$ cat src/rtl/pe_requant_collector.sv
// Collects the results of a bank of sequential dot-product PEs and requantizes them.
// Each element gets optional ReLU, a rounding shift and saturation, then the vector is handed off over valid/ready.
module pe_requant_collector #(
  parameter int NUM_PE    = 16,
  parameter int W         = 8,
  parameter int ACC_WIDTH = W + 7,
  parameter int SHIFT     = 4,
  parameter int RELU_EN   = 1
) (
  input  logic                        clk,
  input  logic                        reset_n,
  input  logic                        go,
  output logic                        pe_start,
  input  logic [NUM_PE-1:0]           pe_done,
  input  logic [ACC_WIDTH*NUM_PE-1:0] pe_result_flat,
  output logic [W*NUM_PE-1:0]         out_vector_flat,
  output logic                        out_valid,
  input  logic                        out_ready,
  output logic                        busy,
  output logic [$clog2(NUM_PE+1)-1:0] sat_count
);

  localparam int IW = (NUM_PE > 1) ? $clog2(NUM_PE) : 1;
  localparam int CW = $clog2(NUM_PE + 1);

  localparam logic signed [ACC_WIDTH:0] MAXV = (ACC_WIDTH+1)'((2 ** (W - 1)) - 1);
  localparam logic signed [ACC_WIDTH:0] MINV = ~MAXV;

  typedef enum logic [1:0] {
    IDLE,
    WAIT,
    PROC,
    HOLD
  } state_t;

  state_t                        state;
  logic [IW-1:0]                 index;
  logic [ACC_WIDTH*NUM_PE-1:0]   cap_buf;

  logic signed [ACC_WIDTH-1:0]   x_raw;
  logic signed [ACC_WIDTH-1:0]   x_relu;
  logic signed [ACC_WIDTH:0]     x_ext;
  logic signed [ACC_WIDTH:0]     r_val;
  logic                          sat_hi;
  logic                          sat_lo;
  logic [W-1:0]                  y;

  always_comb begin
    x_raw  = cap_buf[index*ACC_WIDTH +: ACC_WIDTH];
    x_relu = ((RELU_EN != 0) && x_raw[ACC_WIDTH-1]) ? '0 : x_raw;
    x_ext  = {x_relu[ACC_WIDTH-1], x_relu};
  end

  // One extra bit of headroom keeps the rounding add from wrapping.
  generate
    if (SHIFT > 0) begin : g_round
      localparam logic signed [ACC_WIDTH:0] RND = (ACC_WIDTH+1)'(2 ** (SHIFT - 1));
      assign r_val = (x_ext + RND) >>> SHIFT;
    end else begin : g_noround
      assign r_val = x_ext;
    end
  endgenerate

  always_comb begin
    sat_hi = (r_val > MAXV);
    sat_lo = (r_val < MINV);
    if (sat_hi)      y = MAXV[W-1:0];
    else if (sat_lo) y = MINV[W-1:0];
    else             y = r_val[W-1:0];
  end

  always_ff @(posedge clk or negedge reset_n) begin
    if (!reset_n) begin
      state           <= IDLE;
      pe_start        <= 1'b0;
      out_valid       <= 1'b0;
      busy            <= 1'b0;
      out_vector_flat <= '0;
      sat_count       <= '0;
      index           <= '0;
      cap_buf         <= '0;
    end else begin
      pe_start <= 1'b0;
      case (state)
        IDLE: begin
          if (go) begin
            pe_start <= 1'b1;
            busy     <= 1'b1;
            state    <= WAIT;
          end
        end
        WAIT: begin
          // pe_done is stale while pe_start is still high.
          if (!pe_start && (&pe_done)) begin
            cap_buf   <= pe_result_flat;
            sat_count <= '0;
            index     <= '0;
            state     <= PROC;
          end
        end
        PROC: begin
          out_vector_flat[index*W +: W] <= y;
          if (sat_hi || sat_lo) sat_count <= sat_count + CW'(1);
          if (index == IW'(NUM_PE - 1)) begin
            out_valid <= 1'b1;
            state     <= HOLD;
          end else begin
            index <= index + IW'(1);
          end
        end
        HOLD: begin
          if (out_ready) begin
            out_valid <= 1'b0;
            busy      <= 1'b0;
            state     <= IDLE;
          end
        end
        default: state <= IDLE;
      endcase
    end
  end

endmodule

$ cat config.mk
export PLATFORM = asap7
export DESIGN_NAME = pe_requant_collector
export DESIGN_NICKNAME = d
export VERILOG_FILES = /design/src/rtl/pe_requant_collector.sv
export SDC_FILE = /design/constraint.sdc
export NUM_CORES = 1
export LEC_CHECK = 0
export ABC_AREA = 1
export BUFFER_PORTS_ARGS = -buffer_cell BUFx2_ASAP7_75t_R
export CORE_UTILIZATION = 40
export CORNER = WC
export DETAILED_ROUTE_END_ITERATION = 10
export PLACE_DENSITY = 0.63
export SYNTH_ARGS = -nofsm -noshare
export SYNTH_HDL_FRONTEND = slang
export SYNTH_SLANG_ARGS = --single-unit
export TNS_END_PERCENT = 30
$ cat constraint.sdc
# times in ps, capacitances in fF
create_clock -name clk -period 770 [get_ports clk]
set_clock_uncertainty 10 [all_clocks]
set_input_delay 0 -clock clk [delete_from_list [all_inputs] [get_ports clk]]
set_output_delay 0 -clock clk [all_outputs]
set_load 5 [all_outputs]
==> results of run 1 <==
how the worst max path moves through the flow:
stage / from / endpoint / slack [ps] / depth (start not counted)
after floorplan: index[1] / out_vector_flat[14] / 127 / 14
after global placement: index[1] / sat_count[2] / 44 / 13
after detailed placement: index[3] / sat_count[4] / 39 / 13
after CTS: index[3] / sat_count[4] / 37 / 13
after global routing: index[0] / out_vector_flat[53] / -1 / 15
final: index[0] / out_vector_flat[125] / 17 / 15
logic make-up (layout without fill, tap and decap cells):
family          count (synthesis)  in the layout  share of synthesized area [%]
simple gates                  528            528                           19.7
compound gates                485            485                           22.5
flops                         318            318                           50.0
buf+inv                       298           1487                           7.50
xor+xnor                        4              4                          0.266
other cells                     2            334                         0.0363
stage by stage:
step                      setup TNS (ps)  utilization, %
after detailed placement               0            47.0
after floorplan                        0               -
after global placement                 0            47.0
after CTS                              0            54.2
final                                  0            59.2
after global routing               -1.57            59.2
power by group through the flow:
| stage | sequential [W] | clock, W | combinational (W) |
|---|---|---|---|
| after floorplan | 0.000391 | 0 | 0.000672 |
| after global placement | 0.000394 | 0 | 0.000840 |
| after detailed placement | 0.000395 | 0 | 0.000843 |
| after CTS | 0.000387 | 0.000289 | 0.000868 |
| after global routing | 0.000389 | 0.000300 | 0.000938 |
| final | 0.000387 | 0.000286 | 0.000896 |
synth_stat cells:
cell	number
AOI21x1	123
XOR2x2	4
AND4x1	6
NOR2x1	221
INVx1	167
NAND2x2	5
AND5x1	1
INVx4	1
AO32x1	2
OR4x1	1
AND2x2	14
INVx3	2
BUFx2	96
TIEHIx1	1
BUFx4f	3
AO21x1	16
BUFx6f	4
OAI21x1	101
BUFx12f	3
INVx2	5
AOI221x1	1
OR2x2	2
OA21x2	205
OAI22x1	25
BUFx5	2
OR3x1	4
TIELOx1	1
NAND2x1	237
BUFx3	15
NOR2x2	3
NAND3x1	3
NOR3x1	8
DFFASRHQNx1	318
AOI22x1	12
AND3x1	23
cell type report:
type / instances / share of cell area, %
Clock buffer: 29 / 2.05
Multi-Input combinational cell: 1017 / 29.1
Clock inverter: 3 / 0.0661
Inverter: 175 / 2.23
Tap cell: 180 / 1.49
Tie cell: 334 / 4.14
Timing Repair Buffer: 1280 / 26.8
Sequential cell: 318 / 34.2
state kept, by name, summed over array words and instances (netlist names):
name,count
pe_start,1
index,4
busy,1
state,2
out_valid,1
sat_count,5
cap_buf,192
out_vector_flat,112
layer usage:
layer / vias to the layer above / track usage, % / part of all wire (%)
M7: - / 0 / 0
M6: 0 / 0 / 0
M5: 0 / 2.10 / 3.5
M4: 222 / 2.55 / 9.7
M3: 1421 / 23.1 / 53
M2: 11776 / 24.9 / 34
M1: 7883 / - / -
critical path, stage by stage, from the launching register on:
cell and delay (ps):
DFFASRHQNx1 88, BUFx6f 41, BUFx6f 74, NOR2x1 51, OAI21x1 35, AOI21x1 25, NOR2x1 30, OAI21x1 28
NAND2x1 43, NOR3x1 49, NAND2x1 41, NOR2x1 29, INVx1 19, AOI21x1 15, BUFx3 60, AOI21x1 28
==> flow_summary.toml, run 1 <==
[run_status]
status = "finished clean"

[timing]
hold_slack_ps = 1.86
setup_viol = 0
finalHoldViolations = 0
min_period_ps = 753
worst_pin_slew_ps = 266
worst_slack_ps = 17.0
fin_crit_sh_pct = 97.8
fmax_mhz = 1330
maxSlewHeadroom_pct = 16.7
slew_viol_final = 0

[die]
coreArea_um2 = 596
die_h_um = 26.6
die_w_um = 26.6
ios = 396
design.die.area_um2 = 705
core.rowCount = 90
start_util_pct = 40.5

[worst_setup_path]
reg2reg_slack_ps = 17
cp.arrival_ps = 831
reg2reg_to = "out_vector_flat[125]"
crit_fanout = 48
rr_startpoint = "index[0]"
startpoint_type = "flop"
cp-end-kind = "flop"
rr_worst_depth = 15
crit_required_ps = 848
crit_type = "flop to flop"

[synthesis]
synthTopCellsByArea = "DFFASRHQNx1 50%, OA21x2 8.7%, NAND2x1 8.6%"
ys_seq_area_share_pct = 50.0
ys_types = 35
synth_area_per_cell_um2 = 0.148
ys_warn_count = 1
synth_top_area_share_pct = 50.0
synth_cells = 1635
yosysTopAreaCell = "DFFASRHQNx1"
synthesis.area_um2 = 241
ys_ff_latch = 318

[pwr]
power_switching_w = 0.000744
p_comb_share_pct = 57.1
peakVddDrop_v = 0.00273
powerDensity_mw_per_mm2 = 4450
cellLeakagePower_nw = 3980
power.total_w = 0.00157
intPower_w = 0.000821
power_frac_clock_pct = 18.2
p_seq_share_pct = 24.7
p_sw_share_pct = 47.4

[global_routing]
grt_pass1_vias = 17947
grt_pass1_wl_um = 9740
grt_util_all_layers_pct = 10.8
grt-ovfl-total = 0
grt_max_degree = 68

[detailed_routing]
routedWlPerCell_um = 2.15
drt-m2-wl_um = 2450
drc = 0
dr_total_vias = 21302
m4_length_um = 693
ant_nets = 0
wl_um = 7170
wl_m3_um = 3770
drt_iter0_markers = 353
dr.pass1.iters = 4
vias_per_cell = 6.39

[clocking]
cts-root-buf = "BUFx8"
cts_tree = "built"
cts_max_level = 1
cts_buffers = 19
cts_sinks = 318
cts_hold_buf = 489
postCtsSetupBuffers = 0
clock_latency_ps = 127
clk_pin_slew_ps = 24
clockBufferDepth = 3

[finish]
nets = 3405
mostFrequentLayoutCell = "BUFx2"
finalNonFillerCells = 3336
multiInputGateArea_um2 = 103
diodes = 0
syn2layout_area_growth_pct = 46.3
layout_common_cells = "1257 x BUFx2, 318 x DFFASRHQNx1, 318 x TIEHIx1, 237 x NAND2x1, 221 x NOR2x1"
seqCellArea_um2 = 121
fillers = 2887
layout-drive-gt1-share_pct = 49.2
final_cell_area_um2 = 353

[place]
place_area_um2 = 280
gp_congestion = 0.577
port-buffer-count = 331
dp_hpwl_um = 4550
pre_cts_slack_ps = 39.0
dp.cells = 2407

[job]
cap_violations = 0

[worst_hold_path]
min_path_cells = 6
holdCritPathClass = "input pin to flop"
holdPathEnd = "cap_buf[146]"
hp-start = "pe_result_flat[146]"
(Power assumes the default switching activity.)
==> inputs of run 2 (changes only) <==
CORE_MARGIN = 0.75   (was not set)
SKIP_LAST_GASP = 1   (was not set)
SLEW_MARGIN = 10   (was not set)
==> run 2 against run 1 <==
Cell count rose by 2.5%. Largest cell class unchanged. Critical path depth fell by 3. Non-clock buffer count rose by 81. Clock-buffer cell count rose by 1. Maximum frequency rose by 2.3%. Cell area rose by 2.2%.
==> flow_summary.toml, run 2 (same netlist as run 1, synthesis figures left out) <==
[die]
die_w_um = 26.1
design.die.area_um2 = 679
start_util_pct = 40.5
die_h_um = 26.1
coreArea_um2 = 596
ios = 396
core.rowCount = 90

[finish]
diodes = 0
fillers = 2827
final_util_pct = 60.5
syn2layout_area_growth_pct = 49.5
largest_reg_flops = 192
top_regs = "cap_buf (192), out_vector_flat (112), sat_count (5)"
layout-drive-gt1-share_pct = 50.6
layout_common_cells = "1328 x BUFx2, 318 x DFFASRHQNx1, 318 x TIEHIx1, 236 x NAND2x1, 221 x NOR2x1"
largest_register = "cap_buf"
multiInputGateArea_um2 = 103
nets = 3487
mostFrequentLayoutCell = "BUFx2"
seqCellArea_um2 = 121

[pwr]
p_comb_share_pct = 56.7
intPower_w = 0.000861
peakVddDrop_v = 0.00376
power_switching_w = 0.000760
power_frac_clock_pct = 19.4
powerDensity_mw_per_mm2 = 4510
p_seq_share_pct = 23.9
cellLeakagePower_nw = 4090
p_sw_share_pct = 46.8

[clocking]
clockBufferDepth = 3
clk_pin_slew_ps = 23
cts_max_level = 1
clock_latency_ps = 131
cts_tree = "built"
cts_sinks = 318
cts-root-buf = "BUFx8"
cts_buffers = 20

[detailed_routing]
vias_per_cell = 6.42
drt-m2-wl_um = 2490
dr_total_vias = 21946
dr.pass1.iters = 5
drc = 0
wl_um = 7480
wl_m3_um = 4000
drt_iter0_markers = 432
ant_nets = 0
routedWlPerCell_um = 2.19
m4_length_um = 726

[timing]
slew_viol_final = 0
worst_pin_slew_ps = 294
finalHoldViolations = 0
fmax_mhz = 1360
min_period_ps = 736
maxSlewHeadroom_pct = 8.23
hold_slack_ps = 1.59
fin_crit_sh_pct = 95.6
setup_tns_ps = 0
rsz0062_at_grt = "false"
setup_viol = 0

[worst_setup_path]
rr_startpoint = "index[0]"
crit_type = "flop to flop"
critPathBufInv = 2
cpLargestDelayFamily = "compound AO/OA/AOI/OAI gates"
crit_fanout = 16
crit_chain = "BUFx2, NOR2x2, BUFx4f, AOI22x1, AND2x2, AOI21x1, AOI21x1, NAND2x2, NOR2x1, AOI21x1, OA21x2, AOI21x1"
crit_required_ps = 869
cp.arrival_ps = 835
startpoint_type = "flop"
critPathMaxStageDelay_ps = 121
startpoint = "index[0]"
crit_top_cell = "AOI21x1"
cp-end-kind = "flop"
slowest_stage = "DFFASRHQNx1"

[global_routing]
grt_util_m4_pct = 1.67
grt-ovfl-total = 0
grt_max_degree = 78
m2_usage_pct = 26.5
grt_pass1_wl_um = 9720
grt_pass1_vias = 18103
grt_util_all_layers_pct = 11.3
grt.busiest_layer = "M2"
m3_usage_pct = 24.6

[place]
port-buffer-count = 331
dp_hpwl_um = 4500
gp_congestion = 0.570

[worst_hold_path]
hp-start = "pe_result_flat[190]"
holdCritPathClass = "input pin to flop"

[job]
cap_violations = 0

[run_status]
status = "finished clean"
-- run 2: cell count changes in the layout (fill, tap and decap cells not counted), sizes merged --
cell     previous run  this run
BUF              1309      1391
CKINVDC             0         1
INV               178       180
-- run 2: what timing repair did --
action	CTS	global route
hold buffers	488	482
hold endpoints to repair	266	198
setup buffers	0	13
setup endpoints to repair	0	113
-- run 2: worst paths after layout --
check	depth (start not counted)	slack (ps)	end
max	12	34	out_vector_flat[97]
min	6	2	cap_buf[190]
max reg2reg	12	34	out_vector_flat[97]
min reg2reg	1	75	out_vector_flat[88]
max in group asynchronous	7	607	cap_buf[98]
min in group asynchronous	6	15	index[3]
-- run 2: layer usage --
metal  up-vias  part of all wire (%)
M1        8050                     -
M2       12041                    33
M3        1583                    53
M4         272                   9.7
M5           0                   3.6
M6           0                     0
M7           -                     0
-- run 2: power groups by stage --
stage / Sequential (W) / Combinational, W / Clock [W]
after detailed placement: 0.000397 / 0.000831 / 0
final: 0.000389 / 0.000921 / 0.000315
after global placement: 0.000397 / 0.000827 / 0
after CTS: 0.000390 / 0.000855 / 0.000317
after floorplan: 0.000391 / 0.000672 / 0
after global routing: 0.000391 / 0.000965 / 0.000328
-- run 2: area by class of cell --
class	count	share of cell area, %
repair buffers	1361	28.0
clock buffers	30	2.21
multi-input cells	1017	28.4
clock inverters	6	0.206
well taps	180	1.46
flip-flops and latches	318	33.4
inverters	175	2.19
tie cells	334	4.05
-- run 2: stage by stage --
stage	setup WS [ps]	power, W	instance area [um2]	cells
finish	33.9	0.00163	361	3421
global placement	22.3	0.00122	279	2402
CTS	2.93	0.00156	324	2926
floorplan	127	0.00106	256	1967
detailed placement	14.4	0.00123	279	2402
global route	6.35	0.00168	361	3421
-- run 2: tightest hold or removal path, delay by kind of cell --
family / cells / cell delay, ps
buffers and inverters: 5 / 131
AO/OA/AOI/OAI: 1 / 34
==> inputs of run 3 (changes only) <==
HOLD_SLACK_MARGIN = 12.0   (was not set)
REMOVE_ABC_BUFFERS = 1   (was not set)
==> run 3 against run 2 <==
First-iteration DRC count increased by 10%. Clock power decreased by 9.8%. Sequential share of layout area increased by 0.096 points. Cell count about the same. Maximum frequency increased by 1.9%. Via count decreased by 0.60%. Non-clock buffer count increased by 7.
==> flow_summary.toml, run 3 (same netlist as run 1, synthesis figures left out) <==
[timing]
finalHoldViolations = 0
fmax_mhz = 1380
setup_viol = 0
slew_viol_final = 0
fin_crit_sh_pct = 93.8
min_period_ps = 723
maxSlewHeadroom_pct = 16.5
rsz0062_at_grt = "false"
worst_pin_slew_ps = 267

[global_routing]
grt_pass1_wl_um = 9380
grt_max_degree = 79
grt.busiest_layer = "M2"
grt_util_m4_pct = 2.22
grt-ovfl-total = 0
m3_usage_pct = 23.5
grt_util_all_layers_pct = 10.8
m2_usage_pct = 24.7
grt_pass1_vias = 17946

[detailed_routing]
dr.pass1.iters = 3
wl_um = 7400
dr_total_vias = 21815
ant_nets = 0
routedWlPerCell_um = 2.16
vias_per_cell = 6.37
drt_iter0_markers = 477
drc = 0

[finish]
layout_common_cells = "1342 x BUFx2, 318 x DFFASRHQNx1, 318 x TIEHIx1, 237 x NAND2x1, 221 x NOR2x1"
largest_reg_flops = 192
final_util_pct = 60.4
diodes = 0
top_regs = "cap_buf (192), out_vector_flat (112), sat_count (5)"
syn2layout_area_growth_pct = 49.0
largest_register = "cap_buf"
layout-drive-gt1-share_pct = 50.6
nets = 3493
mostFrequentLayoutCell = "BUFx2"

[worst_setup_path]
rr_worst_depth = 16
startpoint = "index[0]"
crit_fanout = 16
reg2reg_slack_ps = 47
critPathCapture = "out_vector_flat[85]"
reg2reg_to = "out_vector_flat[85]"
cp.arrival_ps = 800
crit_chain = "BUFx6f, INVx4, BUFx5, NOR2x1, OAI21x1, AOI21x1, NOR2x1, OAI21x1, NAND2x1, NOR3x1, NAND2x1, NOR2x1, INVx1, AOI21x1, BUFx5, OAI21x1"
startpoint_type = "flop"
rr_startpoint = "index[0]"
cp-end-kind = "flop"
slowest_stage = "DFFASRHQNx1"
critPathMaxStageDelay_ps = 94
crit_required_ps = 848
crit_type = "flop to flop"

[die]
ios = 396
coreArea_um2 = 596
core.rowCount = 90
die_w_um = 26.1
design.die.area_um2 = 679
die_h_um = 26.1
start_util_pct = 40.5

[pwr]
cellLeakagePower_nw = 4070
powerDensity_mw_per_mm2 = 4370
power.total_w = 0.00157
peakVddDrop_v = 0.00321

[clocking]
clock_latency_ps = 132
clk_pin_slew_ps = 24
cts_buffers = 19
cts_max_level = 1
cts-root-buf = "BUFx8"
cts_sinks = 318
cts_tree = "built"
clockBufferDepth = 3

[place]
port-buffer-count = 331
gp_congestion = 0.569
dp_hpwl_um = 4220

[job]
cap_violations = 0

[worst_hold_path]
holdCritPathClass = "input pin to flop"

[run_status]
status = "finished clean"
[run 3: cell types whose count changed in the layout (fill, tap and decap cells not counted), sizes merged]
cell | before | now
INV | 180 | 177
BUF | 1391 | 1398
CKINVDC | 1 | 0
[run 3: layout make-up]
class	count	area [um2]
Clock inverter	2	0.248
Timing Repair Buffer	1368	101
Sequential cell	318	121
Multi-Input combinational cell	1017	103
Inverter	175	7.87
Clock buffer	30	7.13
Tap cell	180	5.25
Fill cell	2713	236
Tie cell	334	14.6
[run 3: critical path, delay by kind of cell (launching register included)]
kind	cells	cell delay, ps
buffers and inverters	5	228
AOI/OAI and AO/OA	5	117
DFF	1	94
and+or+nand+nor	6	216
[run 3: metrics by stage]
step                hold WS [ps]  setup TNS, ps  cell area, um2  setup WS (ps)  cells
global placement            19.9              0             280           15.8   2403
detailed placement          20.6              0             280           11.5   2403
CTS                         -106              0             323           4.49   2924
global route                16.1              0             360           11.5   3424
finish                      19.7              0             360           47.4   3424
floorplan                  -38.2        -419747             245          -1820   1844
[run 3: power breakdown]
group          internal (W)  switching (W)
clock network      0.000151       0.000134
logic              0.000309       0.000588
registers          0.000371      0.0000152
total              0.000830       0.000737
[run 3: routing by layer]
layer	wire, um	part of all wire (%)
M2	2440	33
M3	3930	53
M4	706	9.5
M5	328	4.4
M6	0	0
M7	0	0
[run 3: worst min-delay path by stage]
| stage | startpoint | to | slack [ps] | cells past startpoint |
|---|---|---|---|---|
| 5_1_grt | out_ready | out_valid | 16 | 7 |
| 2_1_floorplan | reset_n | busy | -38 | 0 |
| 3_3_place_gp | reset_n | out_vector_flat[49] | 20 | 1 |
| 3_5_place_dp | reset_n | out_vector_flat[49] | 21 | 1 |
| 6_report | out_ready | out_valid | 20 | 7 |
| 4_1_cts | pe_result_flat[39] | cap_buf[39] | -106 | 2 |
[run 3: repair_timing]
item | in CTS | in global routing
setup buffers | 0 | 3
setup endpoints to repair | 0 | 97
hold buffers | 489 | 497
hold endpoints to repair | 442 | 197
